`src/rtl/ram_arb_pkg.sv`:
```
// Shared encodings for the RAM arbiter: owner codes, FSM states, latency counter width.
package ram_arb_pkg;

  typedef enum logic [1:0] {
    OWN_NONE = 2'd0,
    OWN_VID  = 2'd1,
    OWN_CPU  = 2'd2,
    OWN_DMA  = 2'd3
  } owner_t;

  typedef enum logic [1:0] {
    ST_IDLE   = 2'd0,
    ST_ACCESS = 2'd1,
    ST_DONE   = 2'd2
  } state_t;

  localparam int LAT_CNT_W = 4;

endpackage

```
`src/rtl/ram_arb_prio.sv`:
```
// Fixed-priority winner selection (video > CPU > DMA) with a DMA starvation guard.
// The DMA path and skip counter exist only when RAM_ARB_DMA_EN is defined.
module ram_arb_prio
  import ram_arb_pkg::*;
#(
  parameter int DMA_MAX_SKIP = 4
) (
  input  logic   mclk28,
  input  logic   reset_in_n,
  input  logic   vid_req,
  input  logic   cpu_req,
  input  logic   dma_req,
  input  logic   grant,
  output owner_t winner
);

`ifdef RAM_ARB_DMA_EN
  localparam logic [3:0] SKIP_MAX = 4'(DMA_MAX_SKIP);

  logic [3:0] skip_cnt;

  always_comb begin
    winner = OWN_NONE;
    if (vid_req)
      winner = OWN_VID;
    else if (dma_req && (skip_cnt == SKIP_MAX))
      winner = OWN_DMA;
    else if (cpu_req)
      winner = OWN_CPU;
    else if (dma_req)
      winner = OWN_DMA;
  end

  // Counts CPU grants that bypassed a waiting DMA; video grants do not count.
  always_ff @(posedge mclk28 or negedge reset_in_n) begin
    if (!reset_in_n) begin
      skip_cnt <= '0;
    end else if (grant) begin
      if (winner == OWN_DMA)
        skip_cnt <= '0;
      else if ((winner == OWN_CPU) && dma_req && (skip_cnt != SKIP_MAX))
        skip_cnt <= skip_cnt + 4'd1;
    end
  end
`else
  localparam int unused_skip_max = DMA_MAX_SKIP;
  logic unused_prio;
  assign unused_prio = ^{mclk28, reset_in_n, dma_req, grant};

  always_comb begin
    winner = OWN_NONE;
    if (vid_req)
      winner = OWN_VID;
    else if (cpu_req)
      winner = OWN_CPU;
  end
`endif

endmodule

```
`src/rtl/ram_arbiter.sv`:
```
// Shares one RAM port between video, CPU and DMA requesters with a fixed-latency access FSM.
// Optional DMA port and starvation guard: RAM_ARB_DMA_EN.
module ram_arbiter
  import ram_arb_pkg::*;
#(
  parameter int AW           = 17,
  parameter int DW           = 8,
  parameter int LATENCY      = 2,
  parameter int DMA_MAX_SKIP = 4
) (
  input  logic          mclk28,
  input  logic          reset_in_n,
  input  logic          vid_req,
  input  logic [AW-1:0] vid_addr,
  output logic          vid_ack,
  output logic [DW-1:0] vid_rdata,
  input  logic          cpu_req,
  input  logic          cpu_we,
  input  logic          cpu_wprot,
  input  logic [AW-1:0] cpu_addr,
  input  logic [DW-1:0] cpu_wdata,
  output logic          cpu_ack,
  output logic [DW-1:0] cpu_rdata,
  input  logic          dma_req,
  input  logic          dma_we,
  input  logic [AW-1:0] dma_addr,
  input  logic [DW-1:0] dma_wdata,
  output logic          dma_ack,
  output logic [DW-1:0] dma_rdata,
  output logic          ram_cs,
  output logic          ram_we,
  output logic [AW-1:0] ram_addr,
  output logic [DW-1:0] ram_wdata,
  input  logic [DW-1:0] ram_rdata,
  output logic          busy,
  output logic [1:0]    owner,
  output logic [1:0]    dbg_state
);

  // Handshake: a requester raises req with addr/we/wdata stable and holds them until
  // its one-cycle ack; req still high in the following IDLE cycle is a new access.

  localparam logic [LAT_CNT_W-1:0] LAST_CNT = LAT_CNT_W'(LATENCY - 1);

  state_t                 state_q, state_d;
  owner_t                 owner_q, winner;
  logic [LAT_CNT_W-1:0]   lat_cnt;
  logic                   we_q;
  logic                   grant;
  logic                   last_beat;

  assign grant     = (state_q == ST_IDLE);
  assign last_beat = (state_q == ST_ACCESS) && (lat_cnt == LAST_CNT);

  ram_arb_prio #(
    .DMA_MAX_SKIP (DMA_MAX_SKIP)
  ) u_prio (
    .mclk28     (mclk28),
    .reset_in_n (reset_in_n),
    .vid_req    (vid_req),
    .cpu_req    (cpu_req),
    .dma_req    (dma_req),
    .grant      (grant),
    .winner     (winner)
  );

  always_ff @(posedge mclk28 or negedge reset_in_n) begin
    if (!reset_in_n)
      state_q <= ST_IDLE;
    else
      state_q <= state_d;
  end

  always_comb begin
    state_d = state_q;
    case (state_q)
      ST_IDLE:   if (winner != OWN_NONE) state_d = ST_ACCESS;
      ST_ACCESS: if (last_beat) state_d = ST_DONE;
      ST_DONE:   state_d = ST_IDLE;
      default:   state_d = ST_IDLE;
    endcase
  end

  always_ff @(posedge mclk28 or negedge reset_in_n) begin
    if (!reset_in_n) begin
      owner_q   <= OWN_NONE;
      lat_cnt   <= '0;
      we_q      <= 1'b0;
      ram_addr  <= '0;
      ram_wdata <= '0;
      vid_rdata <= '0;
      cpu_rdata <= '0;
    end else begin
      case (state_q)
        ST_IDLE: begin
          lat_cnt <= '0;
          if (winner != OWN_NONE)
            owner_q <= winner;
          case (winner)
            OWN_VID: begin
              ram_addr <= vid_addr;
              we_q     <= 1'b0;
            end
            OWN_CPU: begin
              ram_addr  <= cpu_addr;
              ram_wdata <= cpu_wdata;
              we_q      <= cpu_we;
            end
            OWN_DMA: begin
              ram_addr  <= dma_addr;
              ram_wdata <= dma_wdata;
              we_q      <= dma_we;
            end
            default: ;
          endcase
        end
        ST_ACCESS: begin
          lat_cnt <= lat_cnt + 1'b1;
          if (last_beat) begin
            if (owner_q == OWN_VID) vid_rdata <= ram_rdata;
            if (owner_q == OWN_CPU) cpu_rdata <= ram_rdata;
          end
        end
        ST_DONE: begin
          owner_q <= OWN_NONE;
          we_q    <= 1'b0;
        end
        default: ;
      endcase
    end
  end

`ifdef RAM_ARB_DMA_EN
  logic [DW-1:0] dma_rdata_q;

  always_ff @(posedge mclk28 or negedge reset_in_n) begin
    if (!reset_in_n)
      dma_rdata_q <= '0;
    else if (last_beat && (owner_q == OWN_DMA))
      dma_rdata_q <= ram_rdata;
  end

  assign dma_ack   = (state_q == ST_DONE) && (owner_q == OWN_DMA);
  assign dma_rdata = dma_rdata_q;
`else
  assign dma_ack   = 1'b0;
  assign dma_rdata = '0;
`endif

  // A write-protected CPU write still runs the cycle, just without the strobe.
  assign ram_cs    = (state_q == ST_ACCESS);
  assign ram_we    = ram_cs && we_q && !((owner_q == OWN_CPU) && cpu_wprot);
  assign vid_ack   = (state_q == ST_DONE) && (owner_q == OWN_VID);
  assign cpu_ack   = (state_q == ST_DONE) && (owner_q == OWN_CPU);
  assign busy      = (state_q != ST_IDLE);
  assign owner     = owner_q;
  assign dbg_state = state_q;

endmodule

```
`config.mk`:
```
export PLATFORM = ihp-sg13g2
export DESIGN_NAME = ram_arbiter
export DESIGN_NICKNAME = d
export VERILOG_FILES = /design/src/rtl/ram_arb_pkg.sv /design/src/rtl/ram_arb_prio.sv /design/src/rtl/ram_arbiter.sv
export SDC_FILE = /design/constraint.sdc
export NUM_CORES = 1
export LEC_CHECK = 0
export CAP_MARGIN = 20
export CORE_MARGIN = 35
export CORE_UTILIZATION = 62
export DETAILED_ROUTE_END_ITERATION = 6
export DONT_BUFFER_PORTS = 1
export GPL_TIMING_DRIVEN = 1
export PLACE_DENSITY = 0.82
export SYNTH_ARGS = -nofsm -noshare
export SYNTH_HDL_FRONTEND = slang
export SYNTH_HIERARCHICAL = 1
export SYNTH_SLANG_ARGS = --single-unit
```
`constraint.sdc`:
```
create_clock -name mclk28 -period 1.1 [get_ports mclk28]
set_input_delay 0 -clock mclk28 [delete_from_list [all_inputs] [get_ports mclk28]]
set_output_delay 0 -clock mclk28 [all_outputs]
set_load 0.02 [all_outputs]
```
==> summary.txt, run 1 <==
status -> finished with violations
violated checks -> fanout limit
Sequential Area -> 2450 um^2
fin area -> 5520 um^2
DR WL Metal4 -> 259 um
Hold Violations, Final -> 0
Critical Path Fanout Max -> 8
post-route minimum period -> 1030 ps
unrepaired setup endpoints after global routing -> false
multi-input logic area -> 1950 um^2
min-delay worst type -> input pin to flip-flop
Final Cycle Share -> 93.8%
die span in x -> 157 um
cts bufs inserted -> 9
Max Cap Viol -> 0
register area share after synthesis -> 52.2%
Pleak -> 158 nW
Initial DRT Pass Iterations -> 4
FP Rows -> 22
Critical Path RT -> 1210 ps
clock root cell -> buf_4
Die Area -> 24,600 um^2
Post-Syn Area -> 4690 um^2
pre-CTS setup slack -> 59.0 ps
pins over their fanout limit -> 1
total number of vias -> 1,744
final core utilization -> 76.4%
P&R area growth vs syn -> 17.7%
library cells used by synthesis -> 27
final worst slack -> 68.4 ps
Main synth FF type -> dfrbpq_1
vias in the first global route -> 1,798
Fmax -> 0.969 GHz
GRT Util Overall -> 6.67%
setup_tns -> 0 ps
clk slew on worst S/H paths -> 50 ps
yosys warns -> 4
post-synthesis register bit count -> 50
Worst Setup Path Type -> flip-flop to flip-flop
Hold Slack -> 8.83 ps
TritonCTS clock tree -> built
Final Power -> 6.84 mW
DPL Wire Length -> 9.78 mm
crit path DAT -> 1140 ps
Non-Filler Instances -> 265
pwr dens -> 1240 nW/um^2
# clock sinks -> 50
placed insts -> 208
I/O Pins -> 142
Worst setup EP type -> flip-flop
length of routed Metal3 wiring -> 5.42 mm
Post-Synthesis Cells -> 207
Max clock buf depth -> 2
layout cell share with drive strength beyond 1 -> 8.68%
Max rail drop VDD -> 0.00978 V
first-pass GRT wire length -> 17.0 mm
Relative slew margins -> 90.8%
Core Area -> 7220 um^2
Max Slew Vio Count -> 0
antenna violations before repair -> 0
worst slew pin tran -> 231 ps
WL/cell -> 48.0 um
Metal2 wire length -> 7.03 mm
routed wire length -> 12.7 mm
Critical Path Source Type -> flip-flop
Skew-Pair Late Insertion Delay -> 220 ps
Initial Util -> 64.9%
initial drt markers -> 144
DIE HEIGHT -> 157 um
postcts setup bufs -> 0
post-route ant nets -> 0
Port Buffers -> 0
GRT overflow -> 0
fillers -> 254
Final setup viols -> 0
TAP cells -> 0
Final nets -> 344
final clock skew -> 4.53 ps
Post-DP Area -> 4630 um^2
largest net degree at the start of global routing -> 51
DR vias/cell -> 6.58
H-tree depth -> 3
syn_area_per_cell -> 22.7 um^2
Routability Congestion -> 0.617
# DRC -> 0
ANT cells -> 0
[logic make-up (layout without fill, tap and decap cells)]
kind of cell | Yosys count | in the layout | synth area share [%]
AO/OA/AOI/OAI | 12 | 12 | 2.40
buffers and inverters | 27 | 77 | 6.03
flip-flops | 50 | 50 | 52.2
multiplexers | 83 | 83 | 32.1
other | 1 | 9 | 0.155
AND/OR/NAND/NOR | 34 | 34 | 7.12
[final cells by class]
cell class	instances	share of cell area, %
Clock buffer	9	2.37
Timing Repair Buffer	56	15.4
Clock inverter	6	0.592
Multi-Input combinational cell	129	35.4
Inverter	6	0.690
Sequential cell	50	44.4
Tie cell	9	1.18
[timing repair]
action / CTS / global route
hold buffers: 36 / 6
gates resized for setup: 0 / 3
endpoints found under the setup margin: 0 / 11
hold endpoints to repair: 88 / 54
[worst paths after layout]
check                             start  slack (ps)  cells after the start      endpoint
min in group asynchronous    reset_in_n         450                      2  ram_wdata[2]
max in group asynchronous    reset_in_n         610                      2   ram_addr[0]
setup / recovery           dbg_state[1]          70                      4  ram_addr[10]
hold reg to reg                    we_q         330                      2          we_q
setup reg to reg           dbg_state[1]          70                      4  ram_addr[10]
hold / removal             cpu_wdata[4]           9                      2  ram_wdata[4]
[worst max-delay path, cell delays in order (launching register included)]
cell and delay (ps):
dfrbpq_1 240, nor2_2 110, nor2b_2 200, buf_2 180, mux2_1 190
[cell usage after synthesis (3+ instances only)]
cell type,n,area share (%)
a21oi_1,4,0.77
and3_1,3,0.81
buf_1,13,2.0
buf_4,5,1.5
dfrbpq_1,50,52
inv_1,5,0.58
mux2_1,83,32
nand2_1,9,1.4
nand3_1,5,0.97
nor2b_2,4,1.1
o21ai_1,6,1.2
[power by group]
part           internal (mW)  switching (mW)  total, mW
logic                  0.878           0.632       1.51
clock network          0.318           0.392      0.710
registers               3.67           0.952       4.62
total                   4.87            1.98       6.84
[registers in the layout, indices dropped and copies added (netlist names)]
| name | flops |
|---|---|
| owner | 2 |
| cpu_rdata | 8 |
| we_q | 1 |
| dbg_state | 2 |
| ram_addr | 17 |
| ram_wdata | 8 |
| vid_rdata | 8 |
| lat_cnt | 4 |
[placed cells by master (no fill, tap or decap)]
master         instances
or3_1                  1
nand2b_2               1
nand2_1                9
dlygate4sd3_1         41
buf_1                  8
dfrbpq_1              50
a22oi_1                2
and2_1                 1
tielo                  9
mux2_1                83
nor2_1                 2
nor2_2                 1
a21oi_1                4
nor3_1                 1
or4_1                  1
inv_1                 11
and3_1                 3
or2_1                  1
o21ai_1                6
nand4_1                2
buf_4                 11
buf_16                 1
buf_2                  3
nand3_1                5
buf_8                  1
inv_4                  1
nor2b_2                4
nor2b_1                2
[routing by layer]
metal	part of all wire [%]	GRT usage (%)	vias up
Metal1	-	-	865
Metal2	55	17.0	828
Metal3	43	10.2	51
Metal4	2.0	0.219	0
Metal5	0	0	-
(Power assumes the default switching activity.)
==> inputs of run 2 (changes only) <==
--- a/config.mk
+++ b/config.mk
@@ -10,8 +10,8 @@
 export CORE_UTILIZATION = 62
 export DETAILED_ROUTE_END_ITERATION = 6
 export DONT_BUFFER_PORTS = 1
-export GPL_TIMING_DRIVEN = 1
 export PLACE_DENSITY = 0.82
+export RECOVER_POWER = 100
 export SYNTH_ARGS = -nofsm -noshare
 export SYNTH_HDL_FRONTEND = slang
 export SYNTH_HIERARCHICAL = 1
==> run 2 against run 1 <==
  * The flow still finishes with violations (fanout limit)
  * Sequential share of layout area is 0.29 points higher
  * Count of clock-buffer cells in the layout unchanged
  * Critical endpoint unchanged
  * Wire length barely moved
  * Flip-flop and latch count did not move
  * Largest power group unchanged
==> summary.txt, run 2 (synthesized netlist as in run 1, its figures left out) <==
status -> finished with violations (unchanged)
violated checks -> fanout limit (unchanged)
Initial Util -> 64.9% (unchanged)
multi-input logic area -> 1950 um^2 (unchanged)
initial drt markers -> 152 (was 144)
FP Rows -> 22 (unchanged)
r2r endpoint -> ram_addr[10] (unchanged)
pins over their fanout limit -> 1 (unchanged)
layout cell share with drive strength beyond 1 -> 8.68% (unchanged)
largest net degree at the start of global routing -> 51 (unchanged)
ANT cells -> 0 (unchanged)
Hold Path Depth -> 2 (unchanged)
crit path DAT -> 1140 ps (about the same)
clk slew on worst S/H paths -> 50 ps (about the same)
Max rail drop VDD -> 0.00978 V (about the same)
Largest register FFs -> 17 (unchanged)
Final setup viols -> 0 (unchanged)
hold endpoint -> ram_wdata[4] (unchanged)
Top delay family on crit path -> simple AND/OR/NAND/NOR gates (unchanged)
first-pass GRT wire length -> 17.0 mm (unchanged)
P&R area growth vs syn -> 16.9% (was 17.7%)
Max Slew Vio Count -> 0 (unchanged)
unrepaired setup endpoints after global routing -> false (unchanged)
Fmax -> 0.969 GHz (about the same)
post-route ant nets -> 0 (unchanged)
Pleak -> 160 nW (was 158 nW)
routed wire length -> 12.7 mm (about the same)
min-delay worst type -> input pin to flip-flop (unchanged)
crit path cell chain -> nor2_2 > nor2b_2 > buf_2 > mux2_1 (unchanged)
Skew-Pair Late Insertion Delay -> 220 ps (about the same)
fillers -> 256 (was 254)
cts bufs inserted -> 9 (unchanged)
die span in x -> 157 um (unchanged)
Final nets -> 344 (unchanged)
most frequent cells in the layout -> mux2_1 (83), dfrbpq_1 (50), dlygate4sd3_1 (41) (unchanged)
Sequential Area -> 2450 um^2 (unchanged)
clock root cell -> buf_4 (unchanged)
DIE HEIGHT -> 157 um (unchanged)
TritonCTS clock tree -> built (unchanged)
GRT overflow -> 0 (unchanged)
hold_sp -> cpu_wdata[4] (unchanged)
GRT Util Overall -> 6.67% (unchanged)
Critical Path Source Type -> flip-flop (unchanged)
DR vias/cell -> 6.62 (was 6.58)
setup_tns -> 0 ps (unchanged)
H-tree depth -> 3 (unchanged)
Final Power -> 6.84 mW (about the same)
Relative slew margins -> 73.9% (was 90.8%)
critical path's largest stage delay -> 240 ps (about the same)
Max clock buf depth -> 2 (unchanged)
R2R Setup Slk -> 70 ps (about the same)
Core Area -> 7220 um^2 (unchanged)
pwr dens -> 1250 nW/um^2 (was 1240 nW/um^2)
CP max stage cell -> dfrbpq_1 (unchanged)
Final Cycle Share -> 93.9% (was 93.8%)
I/O Pins -> 142 (unchanged)
Port Buffers -> 0 (unchanged)
post-route minimum period -> 1030 ps (about the same)
Worst Reg2Reg Path Length in Cells -> 4 (unchanged)
worst slew pin tran -> 654 ps (was 231 ps)
# clock sinks -> 50 (unchanged)
commonest non-fill, non-tap cell in the layout -> mux2_1 (unchanged)
vias in the first global route -> 1,798 (unchanged)
DPL Wire Length -> 9.78 mm (unchanged)
final clock skew -> 4.63 ps (was 4.53 ps)
Initial DRT Pass Iterations -> 4 (unchanged)
TAP cells -> 0 (unchanged)
Die Area -> 24,600 um^2 (unchanged)
Top reg by flops -> ram_addr (unchanged)
Buffers & Inverters on Critical Path -> 1 (unchanged)
antenna violations before repair -> 0 (unchanged)
Worst setup EP type -> flip-flop (unchanged)
Max Cap Viol -> 0 (unchanged)
Hold Violations, Final -> 0 (unchanged)
WL/cell -> 48.0 um (about the same)
Critical Path RT -> 1210 ps (about the same)
total number of vias -> 1,753 (was 1,744)
Critical Path Fanout Max -> 8 (unchanged)
# DRC -> 0 (unchanged)
RR Startpoint -> dbg_state[1] (unchanged)
Routability Congestion -> 0.617 (unchanged)
Worst Setup Path Type -> flip-flop to flip-flop (unchanged)
[run 2: cell types whose count changed in the layout (fill, tap and decap cells not counted)]
cell / previous run / this run
buf_16: 1 / 0
buf_2: 3 / 4
[run 2: area by class of cell]
| cell class | instances | share of cell area [%] |
|---|---|---|
| clock buffers | 9 | 2.38 |
| clock inverters | 6 | 0.595 |
| inverters | 6 | 0.695 |
| multi-input cells | 129 | 35.6 |
| flip-flops and latches | 50 | 44.7 |
| tie cells | 9 | 1.19 |
| repair buffers | 56 | 14.9 |
[run 2: what timing repair did]
item,4_1_cts,5_1_grt
gates resized for setup,0,3
setup buffers,0,0
hold buffers,36,6
hold endpoints to repair,88,54
setup endpoints to repair,0,11
[run 2: per-layer routing]
layer | vias to the layer above | wire (um) | part of all wire (%) | GRT usage (%)
Metal1 | 865 | - | - | -
Metal2 | 841 | 7050 | 55 | 17.0
Metal3 | 47 | 5430 | 43 | 10.2
Metal4 | 0 | 243 | 1.9 | 0.219
Metal5 | - | 0 | 0 | 0
[run 2: worst max-delay path by stage]
stage            startpoint            to  slack (ps)  depth (start not counted)
2_1_floorplan  dbg_state[0]  vid_rdata[0]         170                          5
3_3_place_gp   dbg_state[1]  cpu_rdata[1]         110                          5
3_5_place_dp   dbg_state[1]  cpu_rdata[4]          60                          5
4_1_cts        dbg_state[1]  cpu_rdata[4]          30                          5
5_1_grt        dbg_state[1]  ram_addr[14]          10                          4
6_report       dbg_state[1]  ram_addr[10]          70                          4
[run 2: metrics by stage]
stage               instances  instance area (um^2)  setup slack (ps)  hold WS (ps)  utilization [%]
CTS                       259                  5380              27.7         -99.5             74.5
floorplan                 215                  4750               168          97.0                -
global route              265                  5480              13.1         0.693             75.9
finish                    265                  5480              67.5          8.49             75.9
detailed placement        208                  4630              59.0           134             64.1
global placement          208                  4630               114           129             64.1
[run 2: where the power goes]
part	internal, mW	total [mW]	switching, mW
Clock	0.318	0.711	0.393
Sequential	3.67	4.63	0.953
Combinational	0.872	1.50	0.632
Total	4.86	6.84	1.98
==> inputs of run 3 (changes only) <==
--- a/config.mk
+++ b/config.mk
@@ -5,11 +5,11 @@
 export SDC_FILE = /design/constraint.sdc
 export NUM_CORES = 1
 export LEC_CHECK = 0
+export BUFFER_PORTS_ARGS = -buffer_cell sg13g2_buf_4
 export CAP_MARGIN = 20
 export CORE_MARGIN = 35
-export CORE_UTILIZATION = 62
+export CORE_UTILIZATION = 48
 export DETAILED_ROUTE_END_ITERATION = 6
-export DONT_BUFFER_PORTS = 1
 export PLACE_DENSITY = 0.82
 export RECOVER_POWER = 100
 export SYNTH_ARGS = -nofsm -noshare
==> run 3 against run 2 <==
  * The run now ends clean
  * Core utilization shrank 5.1 points
  * Wire length grew 4.5%
  * Die area grew 16%
  * Highest routed layer unchanged
==> summary.txt, run 3 (synthesized netlist as in run 1, its figures left out) <==
clk slew on worst S/H paths -> 50 ps (about the same)
H-tree depth -> 3 (unchanged)
multi-input logic area -> 1950 um^2 (about the same)
# DRC -> 0 (unchanged)
Pleak -> 224 nW (was 160 nW)
Top reg by flops -> ram_addr (unchanged)
total number of vias -> 2,014 (was 1,753)
Initial DRT Pass Iterations -> 4 (unchanged)
Clk network pwr share -> 9.9% (was 10.4%)
Sw Ratio -> 28.8% (was 28.9%)
Final setup viols -> 0 (unchanged)
Initial Util -> 50.5% (was 64.9%)
crit path DAT -> 1120 ps (was 1140 ps)
DPL Wire Length -> 11.3 mm (was 9.78 mm)
# resized after CTS -> 0 (unchanged)
# clock sinks -> 50 (unchanged)
Max Cap Viol -> 0 (unchanged)
TritonCTS clock tree -> built (unchanged)
final clock skew -> 4.91 ps (was 4.63 ps)
Hold Violations, Final -> 0 (unchanged)
Max Slew Vio Count -> 0 (unchanged)
FP Rows -> 25 (was 22)
initial drt markers -> 91 (was 152)
GRT Util Overall -> 6.14% (was 6.67%)
I/O Pins -> 142 (unchanged)
post-route minimum period -> 1020 ps (was 1030 ps)
first-pass GRT wire length -> 18.4 mm (was 17.0 mm)
Routability Congestion -> 0.568 (was 0.617)
length of routed Metal3 wiring -> 6.36 mm (was 5.43 mm)
Metal2 wire length -> 6.84 mm (was 7.05 mm)
DR vias/cell -> 5.34 (was 6.62)
largest net degree at the start of global routing -> 9 (was 51)
clock root cell -> buf_4 (unchanged)
most frequent cells in the layout -> buf_4 (92), mux2_1 (83), buf_1 (68) (was mux2_1 (83), dfrbpq_1 (50), dlygate4sd3_1 (41))
layout cell share with drive strength beyond 1 -> 27.9% (was 8.68%)
Relative slew margins -> 90.7% (was 73.9%)
pins over their fanout limit -> 0 (was 1)
Die Area -> 28,500 um^2 (was 24,600 um^2)
post-route ant nets -> 0 (unchanged)
WL/cell -> 35.2 um (was 48.0 um)
Final nets -> 456 (was 344)
vias in the first global route -> 2,212 (was 1,798)
Comb pwr share -> 35.6% (was 22.0%)
Core Area -> 9300 um^2 (was 7220 um^2)
routed wire length -> 13.3 mm (was 12.7 mm)
Max clock buf depth -> 2 (unchanged)
Critical Path RT -> 1210 ps (about the same)
Int Power -> 5.20 mW (was 4.86 mW)
Critical Path Source Type -> flip-flop (unchanged)
Reg power frac -> 54.5% (was 67.6%)
min-delay worst type -> input pin to flip-flop (unchanged)
Final Cycle Share -> 92.4% (was 93.9%)
unrepaired setup endpoints after global routing -> false (unchanged)
ANT cells -> 0 (unchanged)
sw power -> 2.10 mW (was 1.98 mW)
cts bufs inserted -> 9 (unchanged)
P&R area growth vs syn -> 40.4% (was 16.9%)
setup_tns -> 0 ps (unchanged)
Largest register FFs -> 17 (unchanged)
Skew-Pair Late Insertion Delay -> 230 ps (was 220 ps)
fillers -> 422 (was 256)
Worst setup EP type -> flip-flop (unchanged)
Port Buffers -> 131 (was 0)
Max rail drop VDD -> 0.0108 V (was 0.00978 V)
pwr dens -> 1110 nW/um^2 (was 1250 nW/um^2)
worst slew pin tran -> 233 ps (was 654 ps)
antenna violations before repair -> 0 (unchanged)
GRT overflow -> 0 (unchanged)
Hold Slack -> 32.0 ps (was 8.49 ps)
Critical Path Fanout Max -> 8 (unchanged)
Worst Setup Path Type -> flip-flop to flip-flop (unchanged)
DIE HEIGHT -> 169 um (was 157 um)
DR WL Metal4 -> 85 um (was 243 um)
commonest non-fill, non-tap cell in the layout -> buf_4 (was mux2_1)
TAP cells -> 0 (unchanged)
status -> complete, no violations (was finished with violations)
Sequential Area -> 2450 um^2 (unchanged)
Fmax -> 0.984 GHz (was 0.969 GHz)
die span in x -> 169 um (was 157 um)
[run 3: changes by cell type in the layout (fill, tap and decap cells not counted)]
cell | previous run | this run
buf_2 | 4 | 7
buf_8 | 1 | 0
buf_4 | 11 | 92
nand2b_2 | 1 | 0
dlygate4sd3_1 | 41 | 10
buf_1 | 8 | 68
nand2b_1 | 0 | 1
[run 3: worst max-delay path: stages, from the launching register on]
cell and delay [ps]:
dfrbpq_1 230, nor2b_2 180, nand4_1 140, buf_2 170, mux2_1 170
[run 3: cell type report]
type / count / area share [%]
Clock buffer: 9 / 1.98
Inverter: 6 / 0.578
Multi-Input combinational cell: 129 / 29.6
Timing Repair Buffer: 168 / 29.2
Clock inverter: 6 / 0.496
Tie cell: 9 / 0.991
Sequential cell: 50 / 37.2
[run 3: what timing repair did]
action,4_1_cts,5_1_grt
hold buffers,10,0
hold endpoints to repair,19,0
setup buffers,0,0
[run 3: power groups by stage]
stage,sequential (mW),combinational [mW],clock (mW)
5_1_grt,4.06,2.82,0.798
6_report,3.98,2.60,0.721
3_3_place_gp,4.04,3.09,0
3_5_place_dp,4.06,3.15,0
2_1_floorplan,4.44,1.19,0
4_1_cts,4.04,3.18,0.730
[run 3: layer usage]
metal / part of all wire, % / global-route usage, %
Metal3: 48 / 10.4
Metal4: 0.64 / 0
Metal5: 0 / 0
Metal2: 51 / 14.6
[run 3: worst paths after layout]
path	startpoint	end	slack [ps]	depth (start not counted)
max	lat_cnt[0]	vid_rdata[2]	80	4
max reg2reg	lat_cnt[0]	vid_rdata[2]	80	4
min reg2reg	ram_addr[2]	ram_addr[2]	320	1
min	dma_we	we_q	30	4
min in group asynchronous	reset_in_n	ram_addr[13]	450	2
max in group asynchronous	reset_in_n	cpu_rdata[7]	110	4
[run 3: through the flow]
| step | area (um^2) | util, % | total power [mW] | setup slack [ps] | cells |
|---|---|---|---|---|---|
| after floorplan | 4750 | - | 5.63 | 168 | 215 |
| after global placement | 6630 | 71.3 | 7.13 | 132 | 352 |
| after detailed placement | 6630 | 71.3 | 7.21 | 118 | 352 |
| after CTS | 6950 | 74.8 | 7.94 | 101 | 377 |
| after global routing | 6590 | 70.8 | 7.68 | 18.5 | 377 |
| final | 6590 | 70.8 | 7.30 | 83.3 | 377 |
